<file path="src/rtl/top_level.sv">
// Half-precision adder; FLT_SUB_EN enables signed subtraction. Operands come from DM1.Core[8..11]; result goes to Core[12..13].
// Return rises 10 edges after Start is sampled, on the Core[13] write. It then holds until Reset; there is no backpressure.

module data_mem (
  input  logic       Clk,
  input  logic       we,
  input  logic [7:0] addr,
  input  logic [7:0] wdata,
  output logic [7:0] rdata
);
  logic [7:0] Core [0:255];

  assign rdata = Core[addr];

  always_ff @(posedge Clk) begin
    if (we) Core[addr] <= wdata;
  end
endmodule

module top_level (
  input  logic Clk,
  input  logic Reset,
  input  logic Start,
  output logic Return
);
  typedef enum logic [2:0] {
    IDLE  = 3'd0,
    RD    = 3'd1,
    ALIGN = 3'd2,
    ADD   = 3'd3,
    NORM  = 3'd4,
    WR_LO = 3'd5,
    WR_HI = 3'd6,
    DONE  = 3'd7
  } state_t;

  state_t      state;
  logic [1:0]  cnt;
  logic [15:0] a_reg;
  logic [14:0] b_reg;
  logic [10:0] big_m, sm_m, norm_m;
  logic [5:0]  exp_r, norm_e;
  logic [11:0] sum_r;
  logic        sign_r, sub_op, norm_step, zero_r, uflow_r;
  logic [15:0] res_r;
`ifdef FLT_SUB_EN
  logic        b_sign;
  logic [3:0]  lz;
`endif

  logic       mem_we;
  logic [7:0] mem_addr, mem_wdata, rd_data;

  data_mem DM1 (
    .Clk   (Clk),
    .we    (mem_we),
    .addr  (mem_addr),
    .wdata (mem_wdata),
    .rdata (rd_data)
  );

  always_comb begin
    mem_we    = 1'b0;
    mem_addr  = 8'd8 + {6'd0, cnt};
    mem_wdata = res_r[7:0];
    if (state == WR_LO) begin
      mem_we   = 1'b1;
      mem_addr = 8'd12;
    end else if (state == WR_HI) begin
      mem_we    = 1'b1;
      mem_addr  = 8'd13;
      mem_wdata = res_r[15:8];
    end
  end

  logic [4:0]  ea, eb, ediff;
  logic [10:0] ma, mb, sm_raw, sm_shift;
  logic        a_big;

  always_comb begin
    ea       = a_reg[14:10];
    eb       = b_reg[14:10];
    ma       = {|ea, a_reg[9:0]};
    mb       = {|eb, b_reg[9:0]};
    a_big    = (ea >= eb);
    ediff    = a_big ? (ea - eb) : (eb - ea);
    sm_raw   = a_big ? mb : ma;
    // Truncating alignment: bits shifted past the LSB are simply lost.
    sm_shift = (ediff >= 5'd11) ? 11'd0 : (sm_raw >> ediff);
  end

`ifdef FLT_SUB_EN
  always_comb begin
    lz = 4'd11;
    for (int i = 0; i < 11; i++) begin
      if (sum_r[i]) lz = 4'(10 - i);
    end
  end
`endif

  always_ff @(posedge Clk or negedge Reset) begin
    if (!Reset) begin
      state     <= IDLE;
      Return    <= 1'b0;
      cnt       <= 2'd0;
      a_reg     <= 16'd0;
      b_reg     <= 15'd0;
      big_m     <= 11'd0;
      sm_m      <= 11'd0;
      norm_m    <= 11'd0;
      exp_r     <= 6'd0;
      norm_e    <= 6'd0;
      sum_r     <= 12'd0;
      sign_r    <= 1'b0;
      sub_op    <= 1'b0;
      norm_step <= 1'b0;
      zero_r    <= 1'b0;
      uflow_r   <= 1'b0;
      res_r     <= 16'd0;
`ifdef FLT_SUB_EN
      b_sign    <= 1'b0;
`endif
    end else begin
      case (state)
        IDLE: begin
          if (Start) begin
            state <= RD;
            cnt   <= 2'd0;
          end
        end
        RD: begin
          case (cnt)
            2'd0: a_reg[7:0]  <= rd_data;
            2'd1: a_reg[15:8] <= rd_data;
            2'd2: b_reg[7:0]  <= rd_data;
            2'd3: begin
              b_reg[14:8] <= rd_data[6:0];
`ifdef FLT_SUB_EN
              b_sign      <= rd_data[7];
`endif
            end
          endcase
          cnt <= cnt + 2'd1;
          if (cnt == 2'd3) state <= ALIGN;
        end
        ALIGN: begin
          big_m <= a_big ? ma : mb;
          sm_m  <= sm_shift;
          exp_r <= {1'b0, (a_big ? ea : eb)};
`ifdef FLT_SUB_EN
          sub_op <= a_reg[15] ^ b_sign;
          sign_r <= ((a_reg[15] ^ b_sign) && (b_reg > a_reg[14:0])) ? b_sign : a_reg[15];
`else
          sub_op <= 1'b0;
          sign_r <= a_reg[15];
`endif
          state <= ADD;
        end
        ADD: begin
          if (sub_op)
            sum_r <= (big_m >= sm_m) ? {1'b0, big_m - sm_m} : {1'b0, sm_m - big_m};
          else
            sum_r <= {1'b0, big_m} + {1'b0, sm_m};
          norm_step <= 1'b0;
          state     <= NORM;
        end
        NORM: begin
          if (!norm_step) begin
            zero_r  <= 1'b0;
            uflow_r <= 1'b0;
            norm_m  <= sum_r[10:0];
            norm_e  <= exp_r;
            if (sum_r[11]) begin
              norm_m <= sum_r[11:1];
              norm_e <= exp_r + 6'd1;
            end
`ifdef FLT_SUB_EN
            else if (sub_op) begin
              if (sum_r == 12'd0)
                zero_r <= 1'b1;
              else if (exp_r <= {2'd0, lz})
                uflow_r <= 1'b1;
              else begin
                norm_m <= sum_r[10:0] << lz;
                norm_e <= exp_r - {2'd0, lz};
              end
            end
`endif
            norm_step <= 1'b1;
          end else begin
            // Second NORM cycle packs the result: zero/underflow flush first, then saturation.
            if (zero_r)
              res_r <= 16'h0000;
            else if (uflow_r)
              res_r <= {sign_r, 15'd0};
            else if (norm_e >= 6'd31)
              res_r <= {sign_r, 5'h1f, 10'd0};
            else
              res_r <= {sign_r, norm_e[4:0], norm_m[9:0]};
            state <= WR_LO;
          end
        end
        WR_LO: state <= WR_HI;
        WR_HI: begin
          state  <= DONE;
          Return <= 1'b1;
        end
        DONE: state <= DONE;
        default: state <= IDLE;
      endcase
    end
  end
endmodule

</file>
<file path="config.mk">
export PLATFORM = ihp-sg13g2
export DESIGN_NAME = top_level
export DESIGN_NICKNAME = d
export VERILOG_FILES = /design/src/rtl/top_level.sv
export SDC_FILE = /design/constraint.sdc
export NUM_CORES = 1
export LEC_CHECK = 0
export ABC_CLOCK_PERIOD_IN_PS = 2310
export BUFFER_PORTS_ARGS = -buffer_cell sg13g2_buf_2
export CAP_MARGIN = 30
export CELL_PAD_IN_SITES_DETAIL_PLACEMENT = 1
export CELL_PAD_IN_SITES_GLOBAL_PLACEMENT = 1
export CORE_AREA = 24 24 87 90
export DETAILED_ROUTE_END_ITERATION = 6
export DIE_AREA = 0 0 111 114
export PLACE_DENSITY = 0.32
export RECOVER_POWER = 50
export SLEW_MARGIN = 25
export SYNTH_ARGS = -nofsm -noshare
export SYNTH_HDL_FRONTEND = slang
export SYNTH_HIERARCHICAL = 1
export SYNTH_SLANG_ARGS = --single-unit
</file>
<file path="constraint.sdc">
create_clock -name Clk -period 2.31 [get_ports Clk]
set_clock_uncertainty 0.1 [all_clocks]
set_input_delay 0 -clock Clk [delete_from_list [all_inputs] [get_ports Clk]]
set_output_delay 0 -clock Clk [all_outputs]
set_load 0.02 [all_outputs]
</file>
<file path="ihp-sg13g2_excerpts/config.mk">
# Excerpt of ihp-sg13g2/config.mk
# The design's config.mk overrides what is set with ?=.
export DONT_USE_CELLS += \
sg13g2_lgcp_1 \
sg13g2_sighold \
sg13g2_slgcp_1 \
sg13g2_dfrbp_2
export IO_PLACER_V ?= Metal2
export IO_PLACER_H ?= Metal3
export MIN_ROUTING_LAYER    ?= Metal2
export MAX_ROUTING_LAYER    ?= Metal5
</file>
<file path="ihp-sg13g2_excerpts/tech.lef">
# Excerpt of ihp-sg13g2/lef/sg13g2_tech.lef
LAYER Metal1
  TYPE ROUTING ;
  DIRECTION HORIZONTAL ;
  PITCH 0.42 ;
  WIDTH 0.16 ;
END Metal1
LAYER Metal2
  TYPE ROUTING ;
  DIRECTION VERTICAL ;
  PITCH 0.48 ;
  WIDTH 0.20 ;
END Metal2
LAYER Metal3
  TYPE ROUTING ;
  DIRECTION HORIZONTAL ;
  PITCH 0.42 ;
  WIDTH 0.20 ;
END Metal3
LAYER Metal4
  TYPE ROUTING ;
  DIRECTION VERTICAL ;
  PITCH 0.48 ;
  WIDTH 0.20 ;
END Metal4
LAYER Metal5
  TYPE ROUTING ;
  DIRECTION HORIZONTAL ;
  PITCH 0.42 ;
  WIDTH 0.20 ;
END Metal5
# Excerpt of ihp-sg13g2/lef/sg13g2_stdcell.lef
SITE CoreSite
  CLASS CORE ;
  SIZE 0.48 BY 3.78 ;
END CoreSite
</file>
<file path="ihp-sg13g2_excerpts/setRC.tcl">
# Excerpt of ihp-sg13g2/setRC.tcl
# kohm/um and pF/um, for estimates until the routed wires are extracted.
set_layer_rc -layer Metal2 -resistance 2.53519E-03 -capacitance 1.69121E-04
set_layer_rc -layer Metal3 -resistance 1.54329E-03 -capacitance 1.82832E-04
set_layer_rc -layer Metal4 -resistance 6.31424E-04 -capacitance 1.66454E-04
set_layer_rc -layer Metal5 -resistance 6.84051E-04 -capacitance 8.57431E-05
set_wire_rc -signal -resistance 2.07259E-03 -capacitance 1.73072E-04
set_wire_rc -clock -resistance 2.48603E-03 -capacitance 1.44812E-04
</file>
<file path="ihp-sg13g2_excerpts/cells.lib">
/* Parts of the Liberty data used for synthesis and timing (excerpt, values as in the source). It
   holds, for a selection of cell families, the type with the most total area after synthesis. It
   also covers part of the worst setup path after layout. Delay tables are given for some arcs of
   that path. Where several tables fit an arc's edges, the slowest sets its delay; tables that set
   no delay on this path are left out. Everything else is left out. */
/* ihp-sg13g2/lib/sg13g2_stdcell_typ_1p20V_25C.lib */
library (sg13g2_stdcell_typ_1p20V_25C) {
  delay_model : table_lookup;
  capacitive_load_unit (1,pf);
  leakage_power_unit : "1pW";
  time_unit : "1ns";
  voltage_unit : "1V";
  input_threshold_pct_fall : 50;
  input_threshold_pct_rise : 50;
  nom_temperature : 25;
  nom_voltage : 1.2;
  output_threshold_pct_fall : 50;
  output_threshold_pct_rise : 50;
  slew_lower_threshold_pct_fall : 20;
  slew_lower_threshold_pct_rise : 20;
  slew_upper_threshold_pct_fall : 80;
  slew_upper_threshold_pct_rise : 80;
  operating_conditions (sg13g2_stdcell_typ_1p20V_25C) {
    process : 1;
    temperature : 25;
    voltage : 1.2;
  }
  lu_table_template (TIMING_DELAY_7x7ds1) {
    variable_1 : input_net_transition;
    variable_2 : total_output_net_capacitance;
  }
  cell (sg13g2_a21o_1) {
    area : 12.7008;
    cell_leakage_power : 158.296;
    pin (X) {
      direction : "output";
      function : "((A1*A2)+B1)";
      max_capacitance : 0.3;
    }
    pin (A1) {
      direction : "input";
      capacitance : 0.00271758;
    }
    pin (A2) {
      direction : "input";
      capacitance : 0.00280734;
    }
    pin (B1) {
      direction : "input";
      capacitance : 0.00263163;
    }
  }
  cell (sg13g2_dfrbpq_1) {
    area : 48.9888;
    cell_leakage_power : 510.516;
    pin (Q) {
      direction : "output";
      function : "IQ";
      max_capacitance : 0.3;
    }
    pin (CLK) {
      direction : "input";
      capacitance : 0.00276968;
    }
    pin (D) {
      direction : "input";
      capacitance : 0.00141962;
    }
    pin (RESET_B) {
      direction : "input";
      capacitance : 0.00508666;
    }
    ff (IQ,IQN) {
      clear : "RESET_B'";
      clocked_on : "CLK";
      next_state : "D";
    }
  }
  cell (sg13g2_mux2_1) {
    area : 18.144;
    pin (X) {
      direction : "output";
      function : "(!S*A0)+(S*A1)";
      max_capacitance : 0.3;
      timing () {
        related_pin : "S";
        timing_sense : negative_unate;
        timing_type : combinational;
        when : "(A0 * !A1)";
        cell_fall (TIMING_DELAY_7x7ds1) {
          index_1 ("0.0186, 0.0966, 0.174, 0.3294, 0.6408, 1.263, 2.5074");
          index_2 ("0.001, 0.0234, 0.039, 0.0648, 0.108, 0.18, 0.3");
          values ( \
            "0.138607, 0.204684, 0.240811, 0.299048, 0.395457, 0.555442, 0.821987", \
            "0.171992, 0.237997, 0.274246, 0.332492, 0.428918, 0.58914, 0.855724", \
            "0.193266, 0.259153, 0.295551, 0.353757, 0.450214, 0.610351, 0.876965", \
            "0.223782, 0.289763, 0.326061, 0.384371, 0.480781, 0.640974, 0.90745", \
            "0.268417, 0.334422, 0.370815, 0.429111, 0.525507, 0.685743, 0.952196", \
            "0.330238, 0.396961, 0.433315, 0.491585, 0.588106, 0.748273, 1.01484", \
            "0.412935, 0.481315, 0.517845, 0.576458, 0.672935, 0.833431, 1.0999" \
          );
        }
      }
    }
    pin (A0) {
      direction : "input";
      capacitance : 0.00278055;
    }
    pin (A1) {
      direction : "input";
      capacitance : 0.00288461;
    }
    pin (S) {
      direction : "input";
      capacitance : 0.00505031;
    }
  }
  cell (sg13g2_nand3_1) {
    area : 9.072;
    pin (Y) {
      direction : "output";
      function : "!(A*B*C)";
      max_capacitance : 0.3;
      timing () {
        related_pin : "A";
        timing_sense : negative_unate;
        timing_type : combinational;
        cell_fall (TIMING_DELAY_7x7ds1) {
          index_1 ("0.0186, 0.0966, 0.174, 0.3294, 0.6408, 1.263, 2.5074");
          index_2 ("0.001, 0.0234, 0.039, 0.0648, 0.108, 0.18, 0.3");
          values ( \
            "0.0439296, 0.180243, 0.273306, 0.426913, 0.684112, 1.11264, 1.82685", \
            "0.0694206, 0.217081, 0.310674, 0.464647, 0.722055, 1.15111, 1.86538", \
            "0.0856332, 0.252329, 0.347774, 0.502035, 0.759518, 1.18809, 1.90242", \
            "0.108146, 0.311207, 0.416124, 0.575859, 0.834069, 1.2623, 1.97746", \
            "0.140848, 0.401689, 0.527262, 0.708536, 0.98259, 1.41476, 2.12781", \
            "0.187646, 0.531913, 0.692326, 0.915855, 1.23504, 1.70455, 2.43509", \
            "0.254861, 0.712685, 0.926169, 1.21319, 1.61689, 2.17871, 2.99382" \
          );
        }
      }
    }
    pin (A) {
      direction : "input";
      capacitance : 0.00287977;
    }
    pin (B) {
      direction : "input";
      capacitance : 0.00300949;
    }
    pin (C) {
      direction : "input";
      capacitance : 0.00297917;
    }
  }
  cell (sg13g2_o21ai_1) {
    area : 9.072;
    cell_leakage_power : 126.64;
    pin (Y) {
      direction : "output";
      function : "!((A1+A2)*B1)";
      max_capacitance : 0.3;
    }
    pin (A1) {
      direction : "input";
      capacitance : 0.00337155;
    }
    pin (A2) {
      direction : "input";
      capacitance : 0.0033406;
    }
    pin (B1) {
      direction : "input";
      capacitance : 0.00320963;
    }
  }
}
</file>
* Word level (Yosys, flattened, before mapping)
Index checks and enable logic that the tools add are counted.
** Word-level totals
- Register bits after elaboration :: 7
- Bits of input ports :: 3
- Logic and storage cells :: 29
** Cells by class
- Add/subtract/negate cells :: 1
- Eq/ne operators :: 11
- Multiplexer cells :: 7
- Reduce and logical (&&, ||, !) cells :: 6
** Operators with widths (count)
- $pmux W3 S7 :: 1
- $eq A3 B3 Y1 const B :: 4
- $mux W3 :: 3
- $eq A3 B2 Y1 const B :: 2
- $ne A2 B2 Y1 const B :: 3
- $pmux W2 S2 :: 1
- $reduce_bool A2 Y1 :: 2
- $eq A3 B1 Y1 const B :: 1
- $logic_not A3 Y1 :: 1
- $reduce_and A3 Y1 :: 1
- $add A2 B1 Y2 const B :: 1
- $eq A2 B2 Y1 const B :: 1
- $mux W2 :: 1
- $pmux W1 S2 :: 1
- $reduce_and A2 Y1 :: 1
- $reduce_or A2 Y1 :: 1

* Longest topological paths before layout
- Word-level depth :: 3
- Gate-level depth with buffers :: 3
- Mapped depth without buffers :: 3

* Least setup slack after synthesis
Ideal clock, no wire load.
- Path kind :: register to register
- Start :: register state[2]
- End :: register state[0]
- Library setup time :: 126 ps
- Arrival :: 501 ps
- Slack :: 1582 ps
- Cell stages (with the launch flop) :: 4
- Clock period less this slack :: 728 ps
- Cells stage by stage :: dfrbpq_1 mux2_1 nand2_1 nand3_1
** Between the ends
- Longest elaborated chain between the ends :: 3
** Ends and longest elaborated chain
- start: declaration :: line 37 : state_t state;
- start signal: assignment :: line 103 : state <= IDLE;
- start signal: assignment :: line 127 : state <= RD;
- start signal: assignment :: line 144 : if (cnt == 2'd3) state <= ALIGN;
- $eq A3 B3 Y1, or another cell as far along :: line 124 : case (state)
- $reduce_or A2 Y1 (no source line) or $ne A2 B2 Y1 (tied branches)
- $pmux W3 S7 or $reduce_and A3 Y1 (tied branches)
Several ways; a longest one is shown, not always the timed one.
A chain may end at the register's enable or synchronous reset.

* Worst setup path in the final report
Ends and elaborated chain as after synthesis.

* The excerpt's cells in the synthesized netlist
** Cells by type
- dfrbpq_1 :: count 7, area 342.9 um^2
- o21ai_1 :: count 9, area 81.6 um^2
- a21o_1 :: count 2, area 25.4 um^2
- mux2_1 :: count 1, area 18.1 um^2
- nand3_1 :: count 2, area 18.1 um^2
- types not in the excerpt (7) :: count 14, area 108.9 um^2
- total :: count 35, area 595.1 um^2

* Worst setup path after layout, arc by arc
Extracted parasitics: loads include the wires, and delays are computed at the effective capacitance, not at the whole load.
** Start of the path
- Path kind :: register to register
- Clock arrival at the launching flip-flop :: 0.1506 ns
** Arcs
- dfrbpq_1 :: timing arc CLK -> Q, transitions rise -> rise, wire delay to the input 0.0000 ns, input slew 0.0522 ns, output load 0.0413 pF, cell delay 0.2873 ns
- mux2_1 :: timing arc S -> X, transitions rise -> fall, wire delay to the input 0.0007 ns, input slew 0.1724 ns, output load 0.0039 pF, cell delay 0.2013 ns
- nand2_1 :: timing arc B -> Y, transitions fall -> rise, wire delay to the input 0.0000 ns, input slew 0.0375 ns, output load 0.0036 pF, cell delay 0.0404 ns
- nand3_1 :: timing arc A -> Y, transitions rise -> fall, wire delay to the input 0.0000 ns, input slew 0.0358 ns, output load 0.0042 pF, cell delay 0.0697 ns
** At the end point
- Arrival :: 0.7502 ns
- Required time :: 2.2366 ns
- Slack :: 1.4864 ns

==> metrics.md <==
| Metric | Value |
|---|---|
| RR Endpoint | state[0] |
| Placement Setup Slack | 1.520 ns |
| Top Ports | 4 |
| Post-CTS Setup Bufs | 0 |
| Worst setup path startpoint | state[2] |
| Hold_buf cts | 0 |
| GRT Util Overall | 1.405% |
| Inserted Diodes | 0 |
| Slew Limit Headroom | 91.29% |
| Share of cells above drive strength 1 | 14.29% |
| Synth warnings | 3 |
| Worst-path cell chain | mux2_1, nand2_1, nand3_1 |
| Final ANT Viol Nets | 0 |
| Crit share post-route | 35.65% |
| Final #Nets | 46 |
| Row Count | 16 |
| Max-fanout violation count | 0 |
| Total CTS buffers | 3 |
| Post-Route WL | 1040 µm |
| N_taps | 0 |
| Sequential cell area fraction in the yosys report | 57.62% |
| Top cells by area, synth | dfrbpq_1 (58%), o21ai_1 (14%), a21o_1 (4.3%) |
| PortBufs | 3 |
| Cells after Synth | 35 |
| Starting DRC count in detailed routing | 38 |
| Total chip power | 210.6 µW |
| Avg Cell Area, Syn | 17.00 µm² |
| Clk buf depth | 2 |
| Die ar. | 12650 µm² |
| Htree depth | 1 |
| Cells after DPL | 38 |
| WL Metal4 | 11 µm |
| Worst reg2reg path depth | 3 |
| Largest stage delay, worst path | 0.29 ns |
| Pins Over Slew Limit | 0 |
| Final WS setup | 1.486 ns |
| Min Clock Period, post-route | 0.8236 ns |
| TritonCTS clock tree | built |
| Post-synth top area share | 57.62% |
| CP Data Required Time | 2.24 ns |
| Leading area contributor after synthesis | dfrbpq_1 |
| Final hold violation count | 0 |
| Syn Nets | 38 |
| Worst-Margin Slew | 0.2183 ns |
| Yosys reg bits | 7 |
| Die W | 111 µm |
| Status | finished, final reports clean |
| Worst r2r src | state[2] |
| Core Area | 3803 µm² |
| Metal3 WL | 508 µm |
| Pleak | 193.3 nW |
| Largest net degree at the start of global routing | 9 |
| Min-Delay Path Class | in -> reg |
| Cell Pwr Density | 322.4 nW/µm² |
| Initial Util | 15.65% |
| Max Cap Viol | 0 |
| Per-cell routed wire length | 24.76 µm |
| GR Overflow Total | 0 |
| CP delay by family, top | flip-flops |
| CP max-delay cell | dfrbpq_1 |
| Netlist cell types | 12 |
| Finished Layout Cells | 42 |
| Root Buffer | buf_2 |
| Area added between synthesis and finish | 9.756% |
| Fill cell count | 299 |
| Unrepaired setup endpoints after global routing | false |
| Crit end category | flip-flop |
| Worst hold slack | 0.01871 ns |
| Final setup violation count | 0 |
| Vias in the first global route | 276 |
| Fmax | 1.214 GHz |
| # DRC | 0 |
| Post-Syn Area | 595.1 µm² |
| Hold Path Origin | Start |
| GP Congestion | 0.4625 |
| Clock sinks | 7 |
| Post-CTS Resized | 0 |
| CP startpoint kind | flip-flop |
| Clock transition at the registers of the reported paths | 0.05 ns |
| Skew-Pair Late Insertion Delay | 0.15 ns |
| Max VDD drop | 0.0009280 V |
| Initial antenna violation count | 0 |
| First-pass GRT wire length | 1771 µm |
| Sum of buffers and inverters on the critical path | 0 |
| CP arrival | 0.75 ns |
| Flop2flop setup slack | 1.49 ns |
| Crit Path Class | reg -> reg |
| Hold worst-path end | cnt[0] |
| Vias | 262 |
| Hold path depth | 4 |
| Height of the die | 114 µm |
| Drt pass-1 iters | 3 |
| Vias/cell | 6.238 |
| Setup_tns | 0 ns |
| Hpwl dp | 791.9 µm |
| Wire length on Metal2 | 520 µm |
| Worst-path maximum fanout | 8 |
## per-stage QoR
stage / cell area (µm²) / utilization (%)
after floorplan: 595.1 / -
after global placement: 622.3 / 16.36
after detailed placement: 622.3 / 16.36
after CTS: 655.0 / 17.22
after global routing: 653.2 / 17.18
final: 653.2 / 17.18
## synthesized netlist by cell type (all sizes together)
cell type	number
o21ai	9
dfrbpq	7
nor2	3
a21o	2
a21oi	2
or2	1
inv	3
mux2	1
nand2	3
nand3	2
nor2b	2
## layer usage
layer / share of wire [%] / track usage [%] / vias to the layer above
Metal2: 50 / 3.587 / 121
Metal1: - / - / 139
Metal4: 1.1 / 0 / 0
Metal3: 49 / 2.217 / 2
Metal5: 0 / 0 / -
## worst min-delay path, cell delays in order
cell and delay, ns:
buf_2 0.06, nor2_1 0.04, o21ai_1 0.09, o21ai_1 0.04
## worst max path at each step
stage               end  slack, ns  depth (start not counted)
2_1_floorplan  state[0]       1.58                          3
3_3_place_gp   state[0]       1.48                          3
3_5_place_dp   state[0]       1.52                          3
4_1_cts        state[0]       1.48                          3
5_1_grt        state[0]       1.43                          3
6_report       state[0]       1.49                          3
## cell type report
cell class | instances | area, µm² | area share [%]
timing repair buffer | 3 | 25.40 | 3.889
clock buffer | 3 | 27.22 | 4.167
multi-input combinational | 25 | 235.9 | 36.11
inverter | 3 | 16.33 | 2.500
sequential | 7 | 342.9 | 52.50
clock inverter | 1 | 5.443 | 0.8333
## state kept, by name, summed over array words and instances, names as in the netlist
register	cells
norm_step	1
cnt	2
Return	1
state	3
## kinds of logic after synthesis
family | after synthesis | share of synthesized area [%]
flops | 7 | 57.62
buf+inv | 3 | 2.744
simple gates | 11 | 15.55
compound gates | 13 | 21.04
mux | 1 | 3.049
## power by group
group | internal (mW) | switching, mW
clock network | 0.0270 | 0.0304
registers | 0.150 | 0
logic | 0.000688 | 0.00188
total | 0.178 | 0.0323
## layout by cell type (no fill, tap or decap)
master / count
a21oi_1: 2
or2_1: 1
dfrbpq_1: 7
nand3_1: 2
nor2_1: 2
buf_2: 5
mux2_1: 1
buf_1: 1
a21o_1: 2
nor2_2: 1
inv_1: 4
nand2_1: 3
o21ai_1: 9
nor2b_1: 2
(Power assumes the default switching activity.)
